[src/rtl/vga_pixel_gen.sv]
// Colour stage: fetches frame-memory pixels and emits sync-aligned VGA colour with a frame counter.
// Optional colour-bar test pattern is enabled by defining VGA_TESTPAT_EN.
module vga_pixel_gen #(
  parameter int unsigned DATA_W  = 3,
  parameter int unsigned V_MAX   = 95,
  parameter int unsigned FRAME_W = 8
) (
  input  logic               clk,
  input  logic               reset,
  input  logic [6:0]         HPIXEL,
  input  logic [6:0]         VPIXEL,
  input  logic               H_RGB,
  input  logic               V_RGB,
  input  logic               HSYNC_IN,
  input  logic               VSYNC_IN,
`ifdef VGA_TESTPAT_EN
  input  logic               TEST_MODE,
`endif
  output logic [13:0]        MEM_ADDR,
  input  logic [DATA_W-1:0]  MEM_RDATA,
  output logic               VGA_RED,
  output logic               VGA_GREEN,
  output logic               VGA_BLUE,
  output logic               VGA_HSYNC,
  output logic               VGA_VSYNC,
  output logic [FRAME_W-1:0] FRAME_CNT,
  output logic               FRAME_DONE
);

  localparam int unsigned PIX_W = 7;
  localparam int unsigned BAR_W = 3;

  logic              de0, hs0, vs0;
  logic              de1, hs1, vs1;
  logic [DATA_W-1:0] colour_q;
  logic [DATA_W-1:0] pix_c;
  logic              vs_fall_c;

`ifdef VGA_TESTPAT_EN
  logic             tm0, tm1;
  logic [BAR_W-1:0] bar0, bar1;
`endif

  // Stage 0: issue read address and capture qualifiers alongside it
  always_ff @(posedge clk or negedge reset) begin
    if (!reset) begin
      MEM_ADDR <= '0;
      de0      <= 1'b0;
      hs0      <= 1'b1;
      vs0      <= 1'b1;
    end else begin
      MEM_ADDR <= {VPIXEL, HPIXEL};
      de0      <= H_RGB & V_RGB & (VPIXEL <= PIX_W'(V_MAX));
      hs0      <= HSYNC_IN;
      vs0      <= VSYNC_IN;
    end
  end

  // Stage 1: wait out the memory read latency
  always_ff @(posedge clk or negedge reset) begin
    if (!reset) begin
      de1 <= 1'b0;
      hs1 <= 1'b1;
      vs1 <= 1'b1;
    end else begin
      de1 <= de0;
      hs1 <= hs0;
      vs1 <= vs0;
    end
  end

`ifdef VGA_TESTPAT_EN
  // Test-mode flag and bar index travel with the coordinate they belong to
  always_ff @(posedge clk or negedge reset) begin
    if (!reset) begin
      tm0  <= 1'b0;
      tm1  <= 1'b0;
      bar0 <= '0;
      bar1 <= '0;
    end else begin
      tm0  <= TEST_MODE;
      tm1  <= tm0;
      bar0 <= HPIXEL[6:4];
      bar1 <= bar0;
    end
  end

  always_comb begin
    pix_c = MEM_RDATA;
    if (tm1) pix_c = DATA_W'(bar1);
  end
`else
  always_comb begin
    pix_c = MEM_RDATA;
  end
`endif

  // Stage 2: blank or pass pixel, realign sync with colour
  always_ff @(posedge clk or negedge reset) begin
    if (!reset) begin
      colour_q  <= '0;
      VGA_HSYNC <= 1'b1;
      VGA_VSYNC <= 1'b1;
    end else begin
      colour_q  <= de1 ? pix_c : '0;
      VGA_HSYNC <= hs1;
      VGA_VSYNC <= vs1;
    end
  end

  assign VGA_RED   = colour_q[2];
  assign VGA_GREEN = colour_q[1];
  assign VGA_BLUE  = colour_q[0];

  // vs0 already holds last cycle's VSYNC_IN, so it doubles as the edge detector
  assign vs_fall_c = vs0 & ~VSYNC_IN;

  always_ff @(posedge clk or negedge reset) begin
    if (!reset) begin
      FRAME_CNT  <= '0;
      FRAME_DONE <= 1'b0;
    end else begin
      FRAME_DONE <= vs_fall_c;
      if (vs_fall_c) FRAME_CNT <= FRAME_CNT + FRAME_W'(1);
    end
  end

endmodule
[config.mk]
export PLATFORM = asap7
export DESIGN_NAME = vga_pixel_gen
export DESIGN_NICKNAME = d
export VERILOG_FILES = /design/src/rtl/vga_pixel_gen.sv
export SDC_FILE = /design/constraint.sdc
export NUM_CORES = 1
export LEC_CHECK = 0
export BUFFER_PORTS_ARGS = -buffer_cell BUFx2_ASAP7_75t_R
export CORE_ASPECT_RATIO = 1.25
export CORE_MARGIN = 1
export CORE_UTILIZATION = 30
export CORNER = BC
export CTS_CLUSTER_DIAMETER = 10
export DETAILED_ROUTE_END_ITERATION = 7
export HOLD_SLACK_MARGIN = 10.0
export PLACE_DENSITY = 0.53
export SLEW_MARGIN = 10
export SYNTH_ARGS = -nofsm -noshare
export SYNTH_HDL_FRONTEND = slang
export SYNTH_SLANG_ARGS = --single-unit
[constraint.sdc]
# times in ps, capacitances in fF
create_clock -name clk -period 240 [get_ports clk]
set_input_delay 24 -clock clk [delete_from_list [all_inputs] [get_ports clk]]
set_output_delay 24 -clock clk [all_outputs]
set_load 3 [all_outputs]
==> results_dict.tcl, run 1 <==
set metrics [dict create \
    ir_drop_v 0.00286 \
    clk_pin_slew_worst_paths_ps 21 \
    period_share_pct 67.8 \
    drc 0 \
    cts_tree "done" \
    reg2reg_depth 3 \
    clockBufferDepth 2 \
    clock-sinks 34 \
    grt_use_total_pct 4.87 \
    routed_via_density 4.13 \
    drt-total-wl_um 325 \
    dpl.hpwl_um 215 \
    required_ps 264 \
    coreArea_um2 54.2 \
    io_buffer_count 50 \
    worst_slew_pin_slew_ps 113 \
    drtIter0Drc 17 \
    critPathMaxFanout 5 \
    die_height_um 10.4 \
    synth_top_cell_area_share_pct 75.7 \
    leakagePower_uw 0.0120 \
    top_register "MEM_ADDR" \
    timing.rr.start "FRAME_CNT[0]$_DFFE_PN0P_" \
    num_vias 1236 \
    antenna_left 0 \
    overflow 0 \
    rsz0062_at_grt "no" \
    synth_cells 90 \
    slew_headroom_pct 64.8 \
    setup_viol 0 \
    cts_made_buffers 5 \
    clock_skew_ps 2.86 \
    ys_warn_count 1 \
    power.density_nw_per_um2 18700 \
    path_class "flop to flop" \
    tns_ps 0 \
    diodes 0 \
    largest_reg_flops 14 \
    endpoint_kind "flop" \
    fin_nets 262 \
    ys.flop_type "DFFASRHQNx1" \
    synth_commonest_cells "34 x DFFASRHQNx1, 34 x INVx1, 4 x AND2x2, 4 x XNOR2x2, 3 x XNOR2x1" \
    post-route-min-period_ps 163 \
    grt_max_degree 35 \
    clk_latency_ps 37 \
    ys_seq_area_share_pct 75.7 \
    async_flop_share_pct 100 \
    finalHoldViolations 0 \
    max_freq_mhz 6150 \
    grt_pass1_vias 1265 \
    htree_num_levels 2 \
    largestRegisters "MEM_ADDR: 14 flops, FRAME_CNT: 8 flops, colour_q: 3 flops" \
    yosys.area.top_type "DFFASRHQNx1" \
    hold_class "input pin to async pin" \
    ys_types 14 \
    rows 30 \
    wl_per_cell_um 1.09 \
    synthesis.area_um2 17.0 \
    die_w_um 8.74 \
    critPathArrivalTime_ps 187 \
    utilization_pct 52.8 \
    ff2ff_setup_slack_ps 77 \
    synth_area_leaders "DFFASRHQNx1 76%, INVx1 8.7%, XNOR2x2 3.8%" \
    drive_gt1_share_pct 53.6 \
    status "finished clean" \
    syn_area_per_cell_um2 0.189 \
    pin_count 51 \
    syn2layout_area_growth_pct 68.5 \
    dr.pass1.iters 2 \
    slew_viol_final 0 \
    initial_core_util_pct 31.4 \
    gp_congestion 0.502 \
    grt_pass1_wl_um 556 \
    dieArea_um2 91.0 \
    ys_seq_elements 34 \
    worstReg2RegEnd "FRAME_CNT[7]$_DFFE_PN0P_" \
    cts_root_buf "BUFx2" \
    start_kind "flop" \
    cts_resized 0 \
    drv_cap 0 \
]
## cells in the final DEF, fill, tap and decap left out
master       count
BUFx2          116
DFFASRHQNx1     34
TIEHIx1         34
INVx1           34
AND2x2           4
XNOR2x2          4
XNOR2x1          3
OR5x1            2
OR3x4            2
NOR2x1           1
NAND2x1          1
AND3x1           1
OR4x2            1
OAI21x1          1
OR2x2            1
## cells by family after synthesis
family / after synthesis / share of synthesized area, %
flip-flops: 34 / 75.7
other: 1 / 0.257
buffers and inverters: 34 / 8.74
AND/OR/NAND/NOR: 13 / 7.71
AO/OA/AOI/OAI: 1 / 0.686
XOR/XNOR: 7 / 6.86
## layer usage
layer	global-route usage, %	vias up	routed length, µm
M4	1.80	33	26
M1	-	504	-
M3	10.1	58	160
M5	4.21	0	36
M6	0	0	0
M7	0	-	0
M2	8.01	641	102
## where the power goes
group / switching, µW / internal, µW
clock network: 64.8 / 38.7
logic: 88.4 / 94.4
registers: 27.3 / 222
## how the worst max path moves through the flow
stage	slack, ps	start	depth (start not counted)	endpoint
6_report	77	FRAME_CNT[0]$_DFFE_PN0P_	3	FRAME_CNT[7]$_DFFE_PN0P_
5_1_grt	72	FRAME_CNT[0]$_DFFE_PN0P_	3	FRAME_CNT[7]$_DFFE_PN0P_
4_1_cts	76	FRAME_CNT[0]$_DFFE_PN0P_	3	FRAME_CNT[7]$_DFFE_PN0P_
3_5_place_dp	79	FRAME_CNT[0]$_DFFE_PN0P_	3	FRAME_CNT[7]$_DFFE_PN0P_
3_3_place_gp	82	FRAME_CNT[0]$_DFFE_PN0P_	3	FRAME_CNT[7]$_DFFE_PN0P_
2_1_floorplan	85	FRAME_CNT[0]$_DFFE_PN0P_	3	FRAME_CNT[7]$_DFFE_PN0P_
## metrics by stage
step	hold WS (ps)	setup WS [ps]	std cells	instance area, µm²	total power, µW
after detailed placement	25.1	79.3	233	23.9	418
after floorplan	-1.79	84.9	123	18.5	359
after global routing	17.2	71.8	299	28.7	556
after CTS	10.7	76.1	298	28.6	540
final	17.5	77.3	299	28.7	536
after global placement	25.1	81.7	233	23.9	417
## timing repair
item                                   CTS  global route
endpoints found under the hold margin   49             1
setup buffers                            0             0
hold buffers                            58             1
## cell type report
type	count	area [µm²]
Inverter	34	1.49
Sequential cell	34	12.9
Multi-Input combinational cell	21	2.60
Timing Repair Buffer	109	7.95
Clock buffer	7	0.510
Fill cell	302	25.6
Tap cell	60	1.75
Tie cell	34	1.49
## critical path: stages, from the launching register on
cell and delay, ps:
DFFASRHQNx1 53, OR5x1 48, OR5x1 39, XNOR2x1 10
Note: power is estimated with default switching activity, not from simulation.
==> run 2, diff against run 1 <==
==> constraint.sdc (replaced) <==
# times in ps, capacitances in fF
create_clock -name clk -period 150 [get_ports clk]
set_input_delay 15 -clock clk [delete_from_list [all_inputs] [get_ports clk]]
set_output_delay 15 -clock clk [all_outputs]
set_load 3 [all_outputs]
==> run 2 against run 1 <==
Fmax rose by 11%; register-to-register slack worse by 73 ps; setup slack got worse by 73 ps; sequential power up 58%; global-route usage increased by 0.29 points; die area unchanged; total power grew 80%; largest power group unchanged.
==> results_dict.tcl, run 2 (synthesis results as in run 1) <==
set metrics [dict create \
    routed_via_density 4.08 \
    dr_wl_m3_um 168 \
    comb_power_share_pct 34.0 \
    drtIter0Drc 2 \
    setup_viol 0 \
    regArea_um2 12.9 \
    syn2layout_area_growth_pct 80.2 \
    crit_start "vs0$_DFF_PN1_" \
    largest_reg_flops 14 \
    power.density_nw_per_um2 31400 \
    crit_path_frequent_cell "OR5x1" \
    grt_pass1_vias 1371 \
    pwr-share-clk_pct 25.2 \
    critPathArrivalTime_ps 171 \
    diodes 0 \
    period_share_pct 97.5 \
    io_buffer_count 50 \
    clock-sinks 34 \
    clockBufferDepth 2 \
    endpoint_kind "flop" \
    largestRegisters "MEM_ADDR: 14 flops, FRAME_CNT: 8 flops, colour_q: 3 flops" \
    dpl.hpwl_um 231 \
    start_kind "flop" \
    p_sw_share_pct 31.1 \
    drc 0 \
    pin_count 51 \
    die_height_um 10.4 \
    leakagePower_uw 0.0135 \
    slew_viol_final 0 \
    coreArea_um2 54.2 \
    cpMaxStageDelayCell "DFFASRHQNx1" \
    grt_use_total_pct 5.17 \
    wl_m4_um 33 \
    post-route-min-period_ps 146 \
    timing.rr.start "vs0$_DFF_PN1_" \
    final_common_cell "BUFx2" \
    slew_headroom_pct 80.5 \
    clk_latency_ps 38 \
    num_vias 1309 \
    p_int_uw 663 \
    max_freq_mhz 6840 \
    worst_slew_pin_slew_ps 62.3 \
    tns_ps 0 \
    clock_skew_ps 3.53 \
    hold_class "input pin to async pin" \
    antenna_left 0 \
    status "finished clean" \
    multiInputGateArea_um2 2.60 \
    dieArea_um2 91.0 \
    fin_nets 284 \
    overflow 0 \
    die_w_um 8.74 \
    grt_max_degree 20 \
    path_class "flop to flop" \
    htree_num_levels 2 \
    wl_per_cell_um 1.07 \
    top_register "MEM_ADDR" \
    cts_made_buffers 5 \
    cts_tree "done" \
    cts_root_buf "BUFx2" \
    final_cell_mix "131 x BUFx2, 34 x DFFASRHQNx1, 34 x TIEHIx1, 34 x INVx1, 5 x BUFx3" \
    crit_family "simple AND/OR/NAND/NOR gates" \
    worst-path-buf-inv 0 \
    p_sw_uw 300 \
    drive_gt1_share_pct 57.5 \
    required_ps 175 \
    rsz0062_at_grt "yes" \
    drv_cap 0 \
    dr.pass1.iters 2 \
    utilization_pct 56.5 \
    clk_pin_slew_worst_paths_ps 23 \
    critPathMaxFanout 4 \
    pwr-share-seq_pct 40.8 \
    initial_core_util_pct 31.4 \
    finalHoldViolations 0 \
    cp_cell_sequence "OR5x1 -> OR5x1 -> XNOR2x1" \
    m2Wirelength_um 110 \
    gp_congestion 0.498 \
    rows 30 \
    power_uw 963 \
    ir_drop_v 0.00652 \
    drt-total-wl_um 343 \
    slowest_delay_ps 44 \
    grt_pass1_wl_um 581 \
    nFillCells 297 \
]
[run 2: repair_timing]
action                                 in CTS  in global routing
setup buffers                               1                  0
endpoints found under the hold margin      47                  0
resized for setup                           0                  0
pin swaps                                   1                  1
hold buffers                               76                  0
setup endpoints to repair                   1                  1
[run 2: layout make-up]
type                       instances  share of cell area (%)
timing repair buffer             131                    31.4
sequential                        34                    42.0
tap                               60                    5.71
tie                               34                    4.85
multi-input combinational         21                    8.46
inverter                          34                    4.85
clock buffer                       7                    2.71
[run 2: metal layers]
| layer | track usage [%] | share of wire, % | vias up |
|---|---|---|---|
| M1 | - | - | 549 |
| M2 | 8.97 | 32 | 663 |
| M3 | 10.6 | 49 | 70 |
| M4 | 2.25 | 9.6 | 27 |
| M5 | 3.66 | 8.7 | 0 |
| M6 | 0 | 0 | 0 |
| M7 | 0 | 0 | - |
[run 2: final timing paths]
kind	end	slack (ps)	depth (start not counted)
worst max register to register	FRAME_CNT[7]$_DFFE_PN0P_	4	3
worst max-delay path	FRAME_CNT[7]$_DFFE_PN0P_	4	3
worst min register to register	VGA_VSYNC$_DFF_PN1_	28	1
max in group asynchronous	MEM_ADDR[12]$_DFF_PN0_	85	5
min in group clk	colour_q[2]$_DFF_PN0_	12	4
worst min-delay path	VGA_VSYNC$_DFF_PN1_	11	4
[run 2: power by group through the flow]
stage | combinational [µW] | clock, µW | sequential, µW
3_5_place_dp | 286 | 0 | 401
6_report | 327 | 243 | 393
3_3_place_gp | 283 | 0 | 400
2_1_floorplan | 173 | 0 | 402
4_1_cts | 331 | 247 | 393
5_1_grt | 343 | 256 | 397
[run 2: metrics by stage]
step	instance area, µm²	worst slack, ps	hold WS (ps)	instances
final	30.7	3.82	11.1	321
after global routing	30.7	-1.58	10.0	321
after CTS	30.7	1.88	10.6	321
after detailed placement	24.2	0.874	16.1	237
after global placement	24.2	1.96	16.1	237
after floorplan	18.5	-4.63	-10.8	123
[run 2: worst reg2reg max path, delay by kind of cell, from the launching register on]
kind / cells / stage delay [ps]
DFF: 1 / 44
and+or+nand+nor: 2 / 80
xor gates and xnor gates: 1 / 10
==> run 3, diff against run 2 <==
--- a/config.mk
+++ b/config.mk
@@ -12,6 +12,7 @@
 export CORNER = BC
 export CTS_CLUSTER_DIAMETER = 10
 export DETAILED_ROUTE_END_ITERATION = 7
+export GPL_TIMING_DRIVEN = 0
 export HOLD_SLACK_MARGIN = 10.0
 export PLACE_DENSITY = 0.53
 export SLEW_MARGIN = 10
==> run 3 against run 2 <==
Critical path depth stayed put; routed wire length increased by 1.2%; sequential power about the same; critical endpoint unchanged.
==> results_dict.tcl, run 3 (synthesis results as in run 1) <==
set metrics [dict create \
    coreArea_um2 54.2 \
    num_vias 1356 \
    drv_cap 0 \
    clk_latency_ps 36 \
    routed_via_density 4.21 \
    ir_drop_v 0.00542 \
    wl_per_cell_um 1.08 \
    dieArea_um2 91.0 \
    hold_class "input pin to flop" \
    drt-total-wl_um 347 \
    grt_use_total_pct 5.21 \
    period_share_pct 98.2 \
    final_cell_mix "132 x BUFx2, 34 x DFFASRHQNx1, 34 x TIEHIx1, 34 x INVx1, 5 x BUFx3" \
    required_ps 174 \
    clockBufferDepth 2 \
    critPathMaxFanout 4 \
    endpoint_kind "flop" \
    holdPathStages 4 \
    critPathArrivalTime_ps 171 \
    post-route-min-period_ps 147 \
    slew_viol_final 0 \
    slew_headroom_pct 79.7 \
    cts_resized 0 \
    antenna_left 0 \
    grt_pass1_wl_um 602 \
    path_class "flop to flop" \
    fin_nets 285 \
    cts_tree "done" \
    clk_pin_slew_worst_paths_ps 22 \
    cts_made_buffers 5 \
    min_from "MEM_RDATA[2]" \
    cts_root_buf "BUFx2" \
    grt_max_degree 20 \
    top_register "MEM_ADDR" \
    clock_skew_ps 2.73 \
    start_kind "flop" \
    power_uw 971 \
    worstReg2RegEnd "FRAME_CNT[7]$_DFFE_PN0P_" \
    diodes 0 \
    drive_gt1_share_pct 57.6 \
    die_height_um 10.4 \
    min_to "colour_q[2]$_DFF_PN0_" \
    drc 0 \
    max_freq_mhz 6790 \
    dpl.hpwl_um 213 \
    worst_slew_pin_slew_ps 65.0 \
    power.density_nw_per_um2 31600 \
    utilization_pct 56.7 \
    die_w_um 8.74 \
    placed_area_um2 23.9 \
    largestRegisters "MEM_ADDR: 14 flops, FRAME_CNT: 8 flops, colour_q: 3 flops" \
    grt_pass1_vias 1470 \
    rsz0062_at_grt "yes" \
    initial_core_util_pct 31.4 \
    reg2reg_depth 3 \
    final_cell_area_um2 30.7 \
    htree_num_levels 2 \
    setup_viol 0 \
    drtIter0Drc 8 \
    dr.pass1.iters 3 \
    overflow 0 \
    setup_ws_ps 2.71 \
    status "finished clean" \
    gp_congestion 0.501 \
    final_common_cell "BUFx2" \
    clock-sinks 34 \
    io_buffer_count 50 \
    dp_slack_ps -11.4 \
    largest_reg_flops 14 \
    finalHoldViolations 0 \
    syn2layout_area_growth_pct 80.6 \
    pin_count 51 \
    whs_ps 11.7 \
    rows 30 \
    timing.rr.start "vs0$_DFF_PN1_" \
    leakagePower_uw 0.0135 \
    ff2ff_setup_slack_ps 3 \
]
run 3: worst max path at each step:
stage,start,endpoint,depth (start not counted)
5_1_grt,vs0$_DFF_PN1_,FRAME_CNT[7]$_DFFE_PN0P_,3
6_report,vs0$_DFF_PN1_,FRAME_CNT[7]$_DFFE_PN0P_,3
2_1_floorplan,vs0$_DFF_PN1_,FRAME_CNT[7]$_DFFE_PN0P_,3
4_1_cts,FRAME_CNT[0]$_DFFE_PN0P_,FRAME_CNT[2]$_DFFE_PN0P_,4
3_5_place_dp,FRAME_CNT[0]$_DFFE_PN0P_,FRAME_CNT[7]$_DFFE_PN0P_,3
3_3_place_gp,FRAME_CNT[0]$_DFFE_PN0P_,FRAME_CNT[7]$_DFFE_PN0P_,3
run 3: power breakdown:
group	switching [µW]	internal, µW	total (µW)
Clock	107	134	242
Sequential	38.9	355	394
Combinational	155	180	335
run 3: what timing repair did:
item / 4_1_cts / 5_1_grt
hold buffers: 76 / 1
setup buffers: 3 / 2
endpoints found under the hold margin: 50 / 1
pin swaps: 2 / 3
cloned: 0 / 0
setup endpoints to repair: 4 / 4
run 3: area by class of cell:
cell class | instances | area [µm²]
fill | 275 | 23.5
sequential | 34 | 12.9
timing repair buffer | 132 | 9.70
multi-input combinational | 21 | 2.60
tap | 60 | 1.75
inverter | 34 | 1.49
tie | 34 | 1.49
clock buffer | 7 | 0.831
run 3: worst max-delay path, cell delays in order (launching register included):
cell and delay (ps):
DFFASRHQNx1 45, OR5x1 42, OR5x1 37, XNOR2x1 10
run 3: metrics by stage:
step	instances	setup TNS (ps)
floorplan	123	-7.96
global placement	233	-25.4
detailed placement	233	-34.2
CTS	319	0
global route	322	-1.81
finish	322	0
run 3: routing by layer:
metal	track usage [%]	wire length (µm)
M6	0	0
M3	11.1	174
M5	3.56	31
M7	0	0
M2	8.73	107
M4	2.25	33
